--- config.mk ---
export PLATFORM = ihp-sg13g2
export DESIGN_NAME = lsu_flat
export DESIGN_NICKNAME = d
export VERILOG_FILES = /design/src/rtl/lsu_pkg.sv /design/src/rtl/lsu_if.sv /design/src/rtl/lsu_align.sv /design/src/rtl/lsu.sv /design/src/flat_wrapper.sv
export SDC_FILE = /design/constraint.sdc
export NUM_CORES = 1
export LEC_CHECK = 0
export ABC_AREA = 1
export BUFFER_PORTS_ARGS = -buffer_cell sg13g2_buf_2
export CORE_UTILIZATION = 55
export CTS_CLUSTER_SIZE = 7
export DETAILED_ROUTE_END_ITERATION = 10
export PLACE_DENSITY_LB_ADDON = 0.15
export SLEW_MARGIN = 20
export SYNTH_ARGS = -nofsm -noshare
export SYNTH_HDL_FRONTEND = slang
export SYNTH_HIERARCHICAL = 1
export SYNTH_SLANG_ARGS = --single-unit
--- constraint.sdc ---
create_clock -name clk -period 1.61 [get_ports clk]
set_input_delay 0.322 -clock clk [delete_from_list [all_inputs] [get_ports clk]]
set_output_delay 0.322 -clock clk [all_outputs]
set_load 0.01 [all_outputs]
--- src/rtl/lsu_pkg.sv ---
// lsu_pkg: shared widths, RV32I load/store width codes and FSM state type.
// Macro LSU_MISALIGN_EN (used by lsu/lsu_align) enables misaligned and split accesses.
package lsu_pkg;

  localparam int ADDR_W = 32;
  localparam int DATA_W = 32;
  localparam int SEL_W  = DATA_W / 8;

  localparam logic [2:0] F3_B  = 3'd0;
  localparam logic [2:0] F3_H  = 3'd1;
  localparam logic [2:0] F3_W  = 3'd2;
  localparam logic [2:0] F3_BU = 3'd4;
  localparam logic [2:0] F3_HU = 3'd5;

  typedef enum logic [1:0] {
    IDLE = 2'd0,
    ACC0 = 2'd1,
    ACC1 = 2'd2,
    RESP = 2'd3
  } state_e;

  // Access size in bytes for a width code (1, 2 or 4).
  function automatic logic [2:0] f3_size(input logic [2:0] f3);
    case (f3[1:0])
      2'd0:    return 3'd1;
      2'd1:    return 3'd2;
      default: return 3'd4;
    endcase
  endfunction

endpackage

--- src/rtl/lsu_if.sv ---
// lsu_if: execute-stage request/response bundle plus the data-RAM port.
// master = execute stage and RAM side, slave = the load/store unit.
interface lsu_if;
  import lsu_pkg::*;

  logic              req_valid;
  logic              req_ready;
  logic [2:0]        req_funct3;
  logic              req_store;
  logic [ADDR_W-1:0] req_addr;
  logic [DATA_W-1:0] req_wdata;

  logic              rsp_valid;
  logic [DATA_W-1:0] rsp_data;
  logic              rsp_err;

  logic [ADDR_W-1:0] mem_addr;
  logic [SEL_W-1:0]  mem_sel;
  logic [DATA_W-1:0] mem_wdata;
  logic              mem_we;
  logic [DATA_W-1:0] mem_rdata;

  modport master (
    output req_valid, req_funct3, req_store, req_addr, req_wdata, mem_rdata,
    input  req_ready, rsp_valid, rsp_data, rsp_err,
           mem_addr, mem_sel, mem_wdata, mem_we
  );

  modport slave (
    input  req_valid, req_funct3, req_store, req_addr, req_wdata, mem_rdata,
    output req_ready, rsp_valid, rsp_data, rsp_err,
           mem_addr, mem_sel, mem_wdata, mem_we
  );

endinterface

--- src/rtl/lsu_align.sv ---
// lsu_align: combinational lane math - store shift/mask, load extract/extend, split detect.
// Works on a 64-bit two-word window; split output exists only with LSU_MISALIGN_EN.
module lsu_align
  import lsu_pkg::*;
(
  input  logic [2:0]          funct3_i,
  input  logic [1:0]          off_i,
  input  logic [DATA_W-1:0]   wdata_i,
  input  logic [2*DATA_W-1:0] rwin_i,
  output logic [2*DATA_W-1:0] wwin_o,
  output logic [2*SEL_W-1:0]  mask_o,
  output logic [DATA_W-1:0]   rdata_o
`ifdef LSU_MISALIGN_EN
  ,
  output logic                split_o
`endif
);

  logic [2:0]        size;
  logic [5:0]        sh;
  logic [DATA_W-1:0] shifted;

  // Position store data/mask by byte offset and pull load bytes down to bit 0.
  always_comb begin
    size    = f3_size(funct3_i);
    sh      = {1'b0, off_i, 3'b000};
    wwin_o  = {{DATA_W{1'b0}}, wdata_i} << sh;
    mask_o  = ((8'd1 << size) - 8'd1) << off_i;
`ifdef LSU_MISALIGN_EN
    split_o = ({1'b0, off_i} + size) > 3'd4;
`endif
    shifted = 32'(rwin_i >> sh);
    case (funct3_i)
      F3_B:    rdata_o = {{24{shifted[7]}}, shifted[7:0]};
      F3_H:    rdata_o = {{16{shifted[15]}}, shifted[15:0]};
      F3_BU:   rdata_o = {24'b0, shifted[7:0]};
      F3_HU:   rdata_o = {16'b0, shifted[15:0]};
      default: rdata_o = shifted;
    endcase
  end

endmodule

--- src/rtl/lsu.sv ---
// lsu: load/store unit driving the data-RAM port; one request per 3 cycles (4 when split).
// Macro LSU_MISALIGN_EN: any byte offset legal, word-crossing accesses split into ACC0+ACC1.
// mem_* depend only on registered state and the latched request, never on req_* directly.
module lsu
  import lsu_pkg::*;
(
  input logic  clk,
  input logic  rst_n,
  lsu_if.slave bus
);

  state_e              state_q, state_d;
  logic [2:0]          f3_q;
  logic                store_q;
  logic [ADDR_W-1:0]   addr_q;
  logic [DATA_W-1:0]   wdata_q;
  logic [DATA_W-1:0]   rsp_data_q, rsp_data_d;
  logic                rsp_err_q, rsp_err_d;
  logic                accept, req_illegal;
  logic [ADDR_W-1:0]   base;
  logic [2*DATA_W-1:0] wwin, rwin;
  logic [2*SEL_W-1:0]  mask;
  logic [DATA_W-1:0]   ld_data;
`ifdef LSU_MISALIGN_EN
  logic                split;
  logic [DATA_W-1:0]   lo_q;
`endif

  assign bus.req_ready = rst_n && (state_q == IDLE);
  assign accept        = bus.req_valid && bus.req_ready;
  assign bus.rsp_valid = (state_q == RESP);
  assign bus.rsp_data  = rsp_data_q;
  assign bus.rsp_err   = rsp_err_q;
  assign base          = {addr_q[ADDR_W-1:2], 2'b00};

`ifdef LSU_MISALIGN_EN
  // In ACC1 the low word comes from the capture register, the high word from the RAM.
  assign rwin = (state_q == ACC1) ? {bus.mem_rdata, lo_q} : {{DATA_W{1'b0}}, bus.mem_rdata};
`else
  assign rwin = {{DATA_W{1'b0}}, bus.mem_rdata};
`endif

  lsu_align u_align (
    .funct3_i (f3_q),
    .off_i    (addr_q[1:0]),
    .wdata_i  (wdata_q),
    .rwin_i   (rwin),
    .wwin_o   (wwin),
    .mask_o   (mask),
    .rdata_o  (ld_data)
`ifdef LSU_MISALIGN_EN
    ,
    .split_o  (split)
`endif
  );

  // Classify the incoming request: unknown width codes, unsigned stores, misalignment.
  always_comb begin
    req_illegal = 1'b0;
    case (bus.req_funct3)
      F3_B, F3_H, F3_W: req_illegal = 1'b0;
      F3_BU, F3_HU:     req_illegal = bus.req_store;
      default:          req_illegal = 1'b1;
    endcase
`ifndef LSU_MISALIGN_EN
    if ((bus.req_funct3[1:0] == 2'd1) && bus.req_addr[0]) req_illegal = 1'b1;
    if ((bus.req_funct3[1:0] == 2'd2) && (bus.req_addr[1:0] != 2'd0)) req_illegal = 1'b1;
`endif
  end

  // Next state and the response registers, loaded on the cycle that enters RESP.
  always_comb begin
    state_d    = state_q;
    rsp_data_d = rsp_data_q;
    rsp_err_d  = rsp_err_q;
    case (state_q)
      IDLE: begin
        if (accept) begin
          if (req_illegal) begin
            state_d    = RESP;
            rsp_err_d  = 1'b1;
            rsp_data_d = '0;
          end else begin
            state_d = ACC0;
          end
        end
      end
      ACC0: begin
        state_d    = RESP;
        rsp_err_d  = 1'b0;
        rsp_data_d = store_q ? '0 : ld_data;
`ifdef LSU_MISALIGN_EN
        if (split) begin
          state_d    = ACC1;
          rsp_err_d  = rsp_err_q;
          rsp_data_d = rsp_data_q;
        end
`endif
      end
      ACC1: begin
        state_d    = RESP;
        rsp_err_d  = 1'b0;
        rsp_data_d = store_q ? '0 : ld_data;
      end
      default: state_d = IDLE;
    endcase
  end

  // State and response registers with synchronous reset; reset abandons any access.
  always_ff @(posedge clk) begin
    if (!rst_n) begin
      state_q    <= IDLE;
      rsp_data_q <= '0;
      rsp_err_q  <= 1'b0;
    end else begin
      state_q    <= state_d;
      rsp_data_q <= rsp_data_d;
      rsp_err_q  <= rsp_err_d;
    end
  end

  // Latch the request on accept; it stays stable for the whole access.
  always_ff @(posedge clk) begin
    if (accept) begin
      f3_q    <= bus.req_funct3;
      store_q <= bus.req_store;
      addr_q  <= bus.req_addr;
      wdata_q <= bus.req_wdata;
    end
  end

`ifdef LSU_MISALIGN_EN
  // Capture the low word at the end of ACC0 for use during ACC1.
  always_ff @(posedge clk) begin
    if (state_q == ACC0) lo_q <= bus.mem_rdata;
  end
`endif

  // Drive the RAM port from state and latched request; quiet outside access cycles.
  always_comb begin
    bus.mem_addr  = '0;
    bus.mem_sel   = '0;
    bus.mem_wdata = '0;
    bus.mem_we    = 1'b0;
    case (state_q)
      ACC0: begin
        bus.mem_addr  = base;
        bus.mem_sel   = mask[3:0];
        bus.mem_wdata = store_q ? wwin[31:0] : '0;
        bus.mem_we    = store_q;
      end
      ACC1: begin
        bus.mem_addr  = base + ADDR_W'(4);
        bus.mem_sel   = mask[7:4];
        bus.mem_wdata = store_q ? wwin[63:32] : '0;
        bus.mem_we    = store_q;
      end
      default: ;
    endcase
  end

endmodule

--- src/flat_wrapper.sv ---
// flat-port wrapper written by rule: the top's interface ports become plain ports
module lsu_flat import lsu_pkg::*;
  (clk, rst_n, bus_req_valid, bus_req_funct3, bus_req_store, bus_req_addr, bus_req_wdata, bus_mem_rdata, bus_req_ready, bus_rsp_valid, bus_rsp_data, bus_rsp_err, bus_mem_addr, bus_mem_sel, bus_mem_wdata, bus_mem_we);
  lsu_if bus_i ();
  input logic clk;
  input logic rst_n;
  input wire logic [$bits(bus_i.req_valid)-1:0] bus_req_valid;
  input wire logic [$bits(bus_i.req_funct3)-1:0] bus_req_funct3;
  input wire logic [$bits(bus_i.req_store)-1:0] bus_req_store;
  input wire logic [$bits(bus_i.req_addr)-1:0] bus_req_addr;
  input wire logic [$bits(bus_i.req_wdata)-1:0] bus_req_wdata;
  input wire logic [$bits(bus_i.mem_rdata)-1:0] bus_mem_rdata;
  output wire logic [$bits(bus_i.req_ready)-1:0] bus_req_ready;
  output wire logic [$bits(bus_i.rsp_valid)-1:0] bus_rsp_valid;
  output wire logic [$bits(bus_i.rsp_data)-1:0] bus_rsp_data;
  output wire logic [$bits(bus_i.rsp_err)-1:0] bus_rsp_err;
  output wire logic [$bits(bus_i.mem_addr)-1:0] bus_mem_addr;
  output wire logic [$bits(bus_i.mem_sel)-1:0] bus_mem_sel;
  output wire logic [$bits(bus_i.mem_wdata)-1:0] bus_mem_wdata;
  output wire logic [$bits(bus_i.mem_we)-1:0] bus_mem_we;
  assign bus_i.req_valid = bus_req_valid;
  assign bus_i.req_funct3 = bus_req_funct3;
  assign bus_i.req_store = bus_req_store;
  assign bus_i.req_addr = bus_req_addr;
  assign bus_i.req_wdata = bus_req_wdata;
  assign bus_i.mem_rdata = bus_mem_rdata;
  assign bus_req_ready = bus_i.req_ready;
  assign bus_rsp_valid = bus_i.rsp_valid;
  assign bus_rsp_data = bus_i.rsp_data;
  assign bus_rsp_err = bus_i.rsp_err;
  assign bus_mem_addr = bus_i.mem_addr;
  assign bus_mem_sel = bus_i.mem_sel;
  assign bus_mem_wdata = bus_i.mem_wdata;
  assign bus_mem_we = bus_i.mem_we;
  lsu u_core (.clk(clk), .rst_n(rst_n), .bus(bus_i));
endmodule
--- ihp-sg13g2_excerpts/config.mk ---
# From ihp-sg13g2/config.mk (excerpt)
# A value set with ?= is a default, which the design's own settings replace.
export DONT_USE_CELLS += \
sg13g2_lgcp_1 \
sg13g2_sighold \
sg13g2_slgcp_1 \
sg13g2_dfrbp_2
export IO_PLACER_V ?= Metal2
export IO_PLACER_H ?= Metal3
export MIN_ROUTING_LAYER    ?= Metal2
export MAX_ROUTING_LAYER    ?= Metal5
--- ihp-sg13g2_excerpts/tech.lef ---
# From ihp-sg13g2/lef/sg13g2_tech.lef (excerpt)
LAYER Metal2
  TYPE ROUTING ;
  DIRECTION VERTICAL ;
  PITCH 0.48 ;
  WIDTH 0.20 ;
END Metal2
LAYER Metal3
  TYPE ROUTING ;
  DIRECTION HORIZONTAL ;
  PITCH 0.42 ;
  WIDTH 0.20 ;
END Metal3
LAYER Metal4
  TYPE ROUTING ;
  DIRECTION VERTICAL ;
  PITCH 0.48 ;
  WIDTH 0.20 ;
END Metal4
LAYER Metal5
  TYPE ROUTING ;
  DIRECTION HORIZONTAL ;
  PITCH 0.42 ;
  WIDTH 0.20 ;
END Metal5
# From ihp-sg13g2/lef/sg13g2_stdcell.lef (excerpt)
SITE CoreSite
  CLASS CORE ;
  SIZE 0.48 BY 3.78 ;
END CoreSite
--- ihp-sg13g2_excerpts/setRC.tcl ---
# From ihp-sg13g2/setRC.tcl (excerpt)
# Resistance in kohm and capacitance in pF, per um of wire. Final timing uses extracted values instead.
set_layer_rc -layer Metal2 -resistance 2.53519E-03 -capacitance 1.69121E-04
set_layer_rc -layer Metal3 -resistance 1.54329E-03 -capacitance 1.82832E-04
set_layer_rc -layer Metal4 -resistance 6.31424E-04 -capacitance 1.66454E-04
set_layer_rc -layer Metal5 -resistance 6.84051E-04 -capacitance 8.57431E-05
set_wire_rc -signal -resistance 2.07259E-03 -capacitance 1.73072E-04
set_wire_rc -clock -resistance 2.48603E-03 -capacitance 1.44812E-04
--- ihp-sg13g2_excerpts/cells.lib ---
/* An excerpt, not the whole library; the values are those that the flow read. Cells: for some kinds
   of gate, the type with the most total area after synthesis. Some cells of the worst setup path
   after synthesis are included. Delay tables are given for some arcs of that path, cut to the rows
   and columns near its slews and loads. Other cells, attributes and tables are omitted. */
/* ihp-sg13g2/lib/sg13g2_stdcell_typ_1p20V_25C.lib */
library (sg13g2_stdcell_typ_1p20V_25C) {
  delay_model : table_lookup;
  capacitive_load_unit (1,pf);
  leakage_power_unit : "1pW";
  time_unit : "1ns";
  voltage_unit : "1V";
  nom_temperature : 25;
  nom_voltage : 1.2;
  operating_conditions (sg13g2_stdcell_typ_1p20V_25C) {
    process : 1;
    temperature : 25;
    voltage : 1.2;
  }
  lu_table_template (TIMING_DELAY_7x7ds1) {
    variable_1 : input_net_transition;
    variable_2 : total_output_net_capacitance;
  }
  cell (sg13g2_dfrbpq_1) {
    area : 48.9888;
    cell_leakage_power : 510.516;
    pin (Q) {
      direction : "output";
      function : "IQ";
      max_capacitance : 0.3;
      timing () {
        related_pin : "CLK";
        timing_sense : non_unate;
        timing_type : rising_edge;
        cell_rise (TIMING_DELAY_7x7ds1) {
          index_1 ("0.0186, 0.0966, 0.174");
          index_2 ("0.001, 0.0234, 0.039");
          values ( \
            "0.156312, 0.221556, 0.264872", \
            "0.193883, 0.259702, 0.303134", \
            "0.219552, 0.28525, 0.328671" \
          );
        }
      }
    }
    pin (CLK) {
      direction : "input";
      capacitance : 0.00276968;
    }
    pin (D) {
      direction : "input";
      capacitance : 0.00141962;
    }
    pin (RESET_B) {
      direction : "input";
      capacitance : 0.00508666;
    }
    ff (IQ,IQN) {
      clear : "RESET_B'";
      clocked_on : "CLK";
      next_state : "D";
    }
  }
  cell (sg13g2_inv_2) {
    area : 7.2576;
    pin (Y) {
      direction : "output";
      function : "!(A)";
      max_capacitance : 0.6;
      timing () {
        related_pin : "A";
        timing_sense : negative_unate;
        timing_type : combinational;
        cell_rise (TIMING_DELAY_7x7ds1) {
          index_1 ("0.0966, 0.174");
          index_2 ("0.001, 0.0468");
          values ( \
            "0.0336635, 0.126716", \
            "0.0413265, 0.160105" \
          );
        }
      }
    }
    pin (A) {
      direction : "input";
      capacitance : 0.00567488;
    }
  }
  cell (sg13g2_mux2_1) {
    area : 18.144;
    cell_leakage_power : 246.339;
    pin (X) {
      direction : "output";
      function : "(!S*A0)+(S*A1)";
      max_capacitance : 0.3;
    }
    pin (A0) {
      direction : "input";
      capacitance : 0.00278055;
    }
    pin (A1) {
      direction : "input";
      capacitance : 0.00288461;
    }
    pin (S) {
      direction : "input";
      capacitance : 0.00505031;
    }
  }
  cell (sg13g2_nand2_1) {
    area : 7.2576;
    cell_leakage_power : 81.2456;
    pin (Y) {
      direction : "output";
      function : "!(A*B)";
      max_capacitance : 0.3;
    }
    pin (A) {
      direction : "input";
      capacitance : 0.00288593;
    }
    pin (B) {
      direction : "input";
      capacitance : 0.00297812;
    }
  }
  cell (sg13g2_nand3_1) {
    area : 9.072;
    pin (Y) {
      direction : "output";
      function : "!(A*B*C)";
      max_capacitance : 0.3;
      timing () {
        related_pin : "B";
        timing_sense : negative_unate;
        timing_type : combinational;
        cell_fall (TIMING_DELAY_7x7ds1) {
          index_1 ("0.0186, 0.0966");
          index_2 ("0.001, 0.0234");
          values ( \
            "0.0533148, 0.188643", \
            "0.0793009, 0.223065" \
          );
        }
      }
    }
    pin (A) {
      direction : "input";
      capacitance : 0.00287977;
    }
    pin (B) {
      direction : "input";
      capacitance : 0.00300949;
    }
    pin (C) {
      direction : "input";
      capacitance : 0.00297917;
    }
  }
  cell (sg13g2_nor2_1) {
    area : 7.2576;
    pin (Y) {
      direction : "output";
      function : "!(A+B)";
      max_capacitance : 0.3;
      timing () {
        related_pin : "A";
        timing_sense : negative_unate;
        timing_type : combinational;
        cell_rise (TIMING_DELAY_7x7ds1) {
          index_1 ("0.0186, 0.0966");
          index_2 ("0.001, 0.0234, 0.039");
          values ( \
            "0.0419479, 0.172917, 0.262696", \
            "0.0656106, 0.20404, 0.294121" \
          );
        }
      }
    }
    pin (A) {
      direction : "input";
      capacitance : 0.00304068;
    }
    pin (B) {
      direction : "input";
      capacitance : 0.00291906;
    }
  }
}
* Cells and area after synthesis, for the excerpt's cell types
** Cells by type
- dfrbpq_1 :: count 103, total area 5045.8 µm²
- nand2_1 :: count 162, total area 1175.7 µm²
- mux2_1 :: count 62, total area 1124.9 µm²
- nor2_1 :: count 142, total area 1030.6 µm²
- nand3_1 :: count 41, total area 372.0 µm²
- inv_2 :: count 5, total area 36.3 µm²
- types not in the excerpt (24) :: count 459, total area 4131.1 µm²
- all cells :: count 974, total area 12916.4 µm²

* Worst setup path after synthesis, arc by arc
OpenSTA, ideal clock, no wires.
** Launch
- Kind :: reg2out
- Clock arrival at the launching flip-flop :: 0.0000 ns
** Arcs
- dfrbpq_1 :: arc CLK->Q, edges rise->rise, input transition 0.0000 ns, output load 0.0121 pF, cell delay 0.1797 ns
- nand3_1 :: arc C->Y, edges rise->fall, input transition 0.0598 ns, output load 0.0175 pF, cell delay 0.1729 ns
- inv_2 :: arc A->Y, edges fall->rise, input transition 0.1667 ns, output load 0.0062 pF, cell delay 0.0538 ns
- nand3_1 :: arc B->Y, edges rise->fall, input transition 0.0447 ns, output load 0.0076 pF, cell delay 0.1030 ns
- nor2_2 :: arc B->Y, edges fall->rise, input transition 0.0929 ns, output load 0.0145 pF, cell delay 0.0995 ns
- nand3_1 :: arc A->Y, edges rise->fall, input transition 0.0873 ns, output load 0.0147 pF, cell delay 0.1556 ns
- nor2b_2 :: arc A->Y, edges fall->rise, input transition 0.1483 ns, output load 0.0060 pF, cell delay 0.0763 ns
- nor2_1 :: arc B->Y, edges rise->fall, input transition 0.0644 ns, output load 0.0031 pF, cell delay 0.0406 ns
- nor2_1 :: arc A->Y, edges fall->rise, input transition 0.0309 ns, output load 0.0100 pF, cell delay 0.0988 ns
** At the end point
- Arrival time :: 0.9802 ns
- Data required time :: 1.2880 ns
- Slack :: 0.3078 ns

==> summary.txt <==
Global Route Usage Sum -> 12.2%
Core Region -> 23,100 um^2
Synth top area share -> 39.1%
flop and latch count out of synthesis -> 103
Required @ worst endpoint -> 1.29 ns
Tcrit/Tclk final -> 118%
maximum clock insertion buffer count -> 2
worst hold path endpoint -> u_core/addr_q[27]
Syn Area/Cell -> 13.3 um^2
Min Hold Slack -> 0.197 ns
grt ovf -> 0
Ports -> 207
Post-Place Worst Slack -> 0.0594 ns
Max stage delay on crit path -> 0.24 ns
via/cell ratio -> 5.74
Antenna Diode Count -> 0
Worst EP arrival -> 1.57 ns
largest net degree at the start of global routing -> 17
startpoint types -> flip-flop
Tap Cells -> 0
Syn Std Cell Area -> 12,900 um^2
post-synthesis sequential area ratio -> 39.1%
die area -> 35,400 um^2
final hold vios -> 0
# Max-Cap Violations -> 0
failing checks -> max-fanout violations, negative setup slack
I/O Buffers -> 204
post-synthesis cell type count -> 30
top_reg_cell synth -> dfrbpq_1
first-pass GRT wire length -> 50.5 mm
# setup viols final -> 25
Yosys warning total -> 5
WL/cell -> 25.3 um
Slew HR -> 90.2%
top-count cell post-synth -> nand2_1
hold path startpoint -> bus_req_addr[27]
hold buffer count at cts -> 0
H-tree depth -> 4
total power -> 12.4 mW
r2r endpoint -> u_core/bus.rsp_data[9]
Worst Reg2Reg Path Length in Cells -> 12
antenna violations before repair -> 0
slowest stage cell, crit path -> dfrbpq_1
Peak VDD IR -> 24,800 uV
Die Span X -> 188 um
most frequent cells after synthesis -> 162 x nand2_1, 142 x nor2_1, 103 x dfrbpq_1
Row Count -> 40
Cells after Synth -> 974
Area Overhead vs Synth -> 42.3%
Synth area leaders -> dfrbpq_1 39%, nand2_1 9.1%, mux2_1 8.7%
pwr dens -> 674 nW/um^2
Clock transition at path regs -> 0.03 ns
vias in the first global route -> 7,594
CTS Sinks -> 103
Die Y -> 188 um
Hold Path Depth -> 3
Area after DPL -> 16,000 um^2
post-route design area -> 18,400 um^2
Antenna Nets Post-Route -> 0
RSZ-0062 raised after global routing -> yes
fin util -> 79.7%
hold crit path type -> primary input to flip-flop
final worst path period need -> 1.90 ns
Synth area leader -> dfrbpq_1
share of layout cells above drive strength 1 -> 28.5%
routability cong. -> 0.589
status -> complete, but fails checks
CTS tree -> done
WL final -> 37.0 mm
final routed DRC violation total -> 0
via count -> 8,415
Tightest Pin Transition -> 0.246 ns
Pleak -> 443 nW
Clock Skews -> 0.00283 ns
reg2reg start -> u_core/addr_q[0]
Initial Utilization -> 56.0%
drt initial violations -> 786
max-slew violation count -> 0
placed wire-length estimate -> 26.1 mm
Setup CP Type -> flip-flop to output pin
root buf cell -> buf_8
cts bufs inserted -> 17
crit end category -> output pin
fin worst setup slack -> -0.285 ns
nets -> 1,561
crit-path cells -> nand2_2, inv_1, nand2_1, nor3_2, buf_2, nand4_1, nand2_1, nor2_1, buf_2
Worst-Skew Late Latency -> 0.30 ns
largest fanout on the critical path -> 4
max-fanout violation count -> 1
router iterations before antenna repair -> 5
Worst R2R Setup Slack -> 0.08 ns
Max Freq -> 528 MHz
==> registers in the layout, summed over array words and instances (netlist names) <==
signal,flops
u_core/addr_q,32
u_core/bus.rsp_err,1
u_core/state_q,2
u_core/bus.rsp_data,32
u_core/wdata_q,32
u_core/store_q,1
u_core/f3_q,3
==> worst max-delay path: cells and delay by family (launching register included) <==
kind	cells	cell delay [ns]
flops	1	0.24
simple gates	6	0.66
buf+inv	3	0.36
==> report_power, final <==
part / switching, mW / total (mW) / internal [mW]
Clock: 0.798 / 2.30 / 1.51
Combinational: 2.90 / 5.18 / 2.28
Sequential: 0.428 / 4.90 / 4.47
==> worst max path at each step <==
| stage | start | slack (ns) | to | cells after the start |
|---|---|---|---|---|
| 2_1_floorplan | u_core/addr_q[4] | 0.31 | bus_mem_addr[24] | 8 |
| 3_3_place_gp | u_core/addr_q[19] | 0.09 | bus_mem_addr[30] | 11 |
| 3_5_place_dp | u_core/addr_q[4] | 0.06 | bus_mem_addr[31] | 9 |
| 4_1_cts | u_core/addr_q[6] | -0.14 | bus_mem_addr[25] | 10 |
| 5_1_grt | u_core/addr_q[18] | -0.35 | bus_mem_addr[25] | 9 |
| 6_report | u_core/addr_q[18] | -0.29 | bus_mem_addr[31] | 9 |
==> per-layer routing <==
layer	vias up	routed length (um)	track usage [%]	part of all wire, %
Metal1	4162	-	-	-
Metal2	3789	18600	31.6	50
Metal3	458	15300	18.6	41
Metal4	6	3090	0.0752	8.4
Metal5	-	79	0	0.21
==> metrics by stage <==
stage | instances | TNS (ns)
2_1_floorplan | 1125 | 0
3_3_place_gp | 1365 | 0
3_5_place_dp | 1367 | 0
4_1_cts | 1426 | -1.54
5_1_grt | 1465 | -8.18
6_report | 1465 | -4.91
==> cells by family after synthesis <==
family                    share of synthesized area, %
xor gates and xnor gates                         0.112
muxes                                             8.86
and+or+nand+nor                                   27.0
other                                            0.169
buffers and inverters                             9.16
DFF                                               39.1
AOI/OAI and AO/OA                                 15.6
==> cells in the final DEF, fill, tap and decap left out, drive strengths merged, types with 51 or more instances in the layout <==
| cell type | instances |
|---|---|
| buf | 407 |
| nand2 | 168 |
| nor2 | 148 |
| tiehi | 103 |
| dfrbpq | 103 |
| inv | 89 |
| o21ai | 83 |
| a21oi | 71 |
| mux2 | 63 |
| a22oi | 56 |
| nor3 | 53 |
| tielo | 51 |
==> timing repair <==
item	in CTS	in global routing
endpoints found under the hold margin	0	0
resized for setup	101	104
endpoints found under the setup margin	64	70
pin swaps	29	56
setup buffers	33	41
==> layout make-up <==
cell class | instances | area, um^2
sequential | 103 | 5070
tie | 154 | 1120
timing repair buffer | 390 | 3870
multi-input combinational | 712 | 7030
clock inverter | 9 | 49.0
inverter | 80 | 497
clock buffer | 17 | 749
fill | 959 | 4700
No activity file was read; power rests on OpenSTA's default activity.
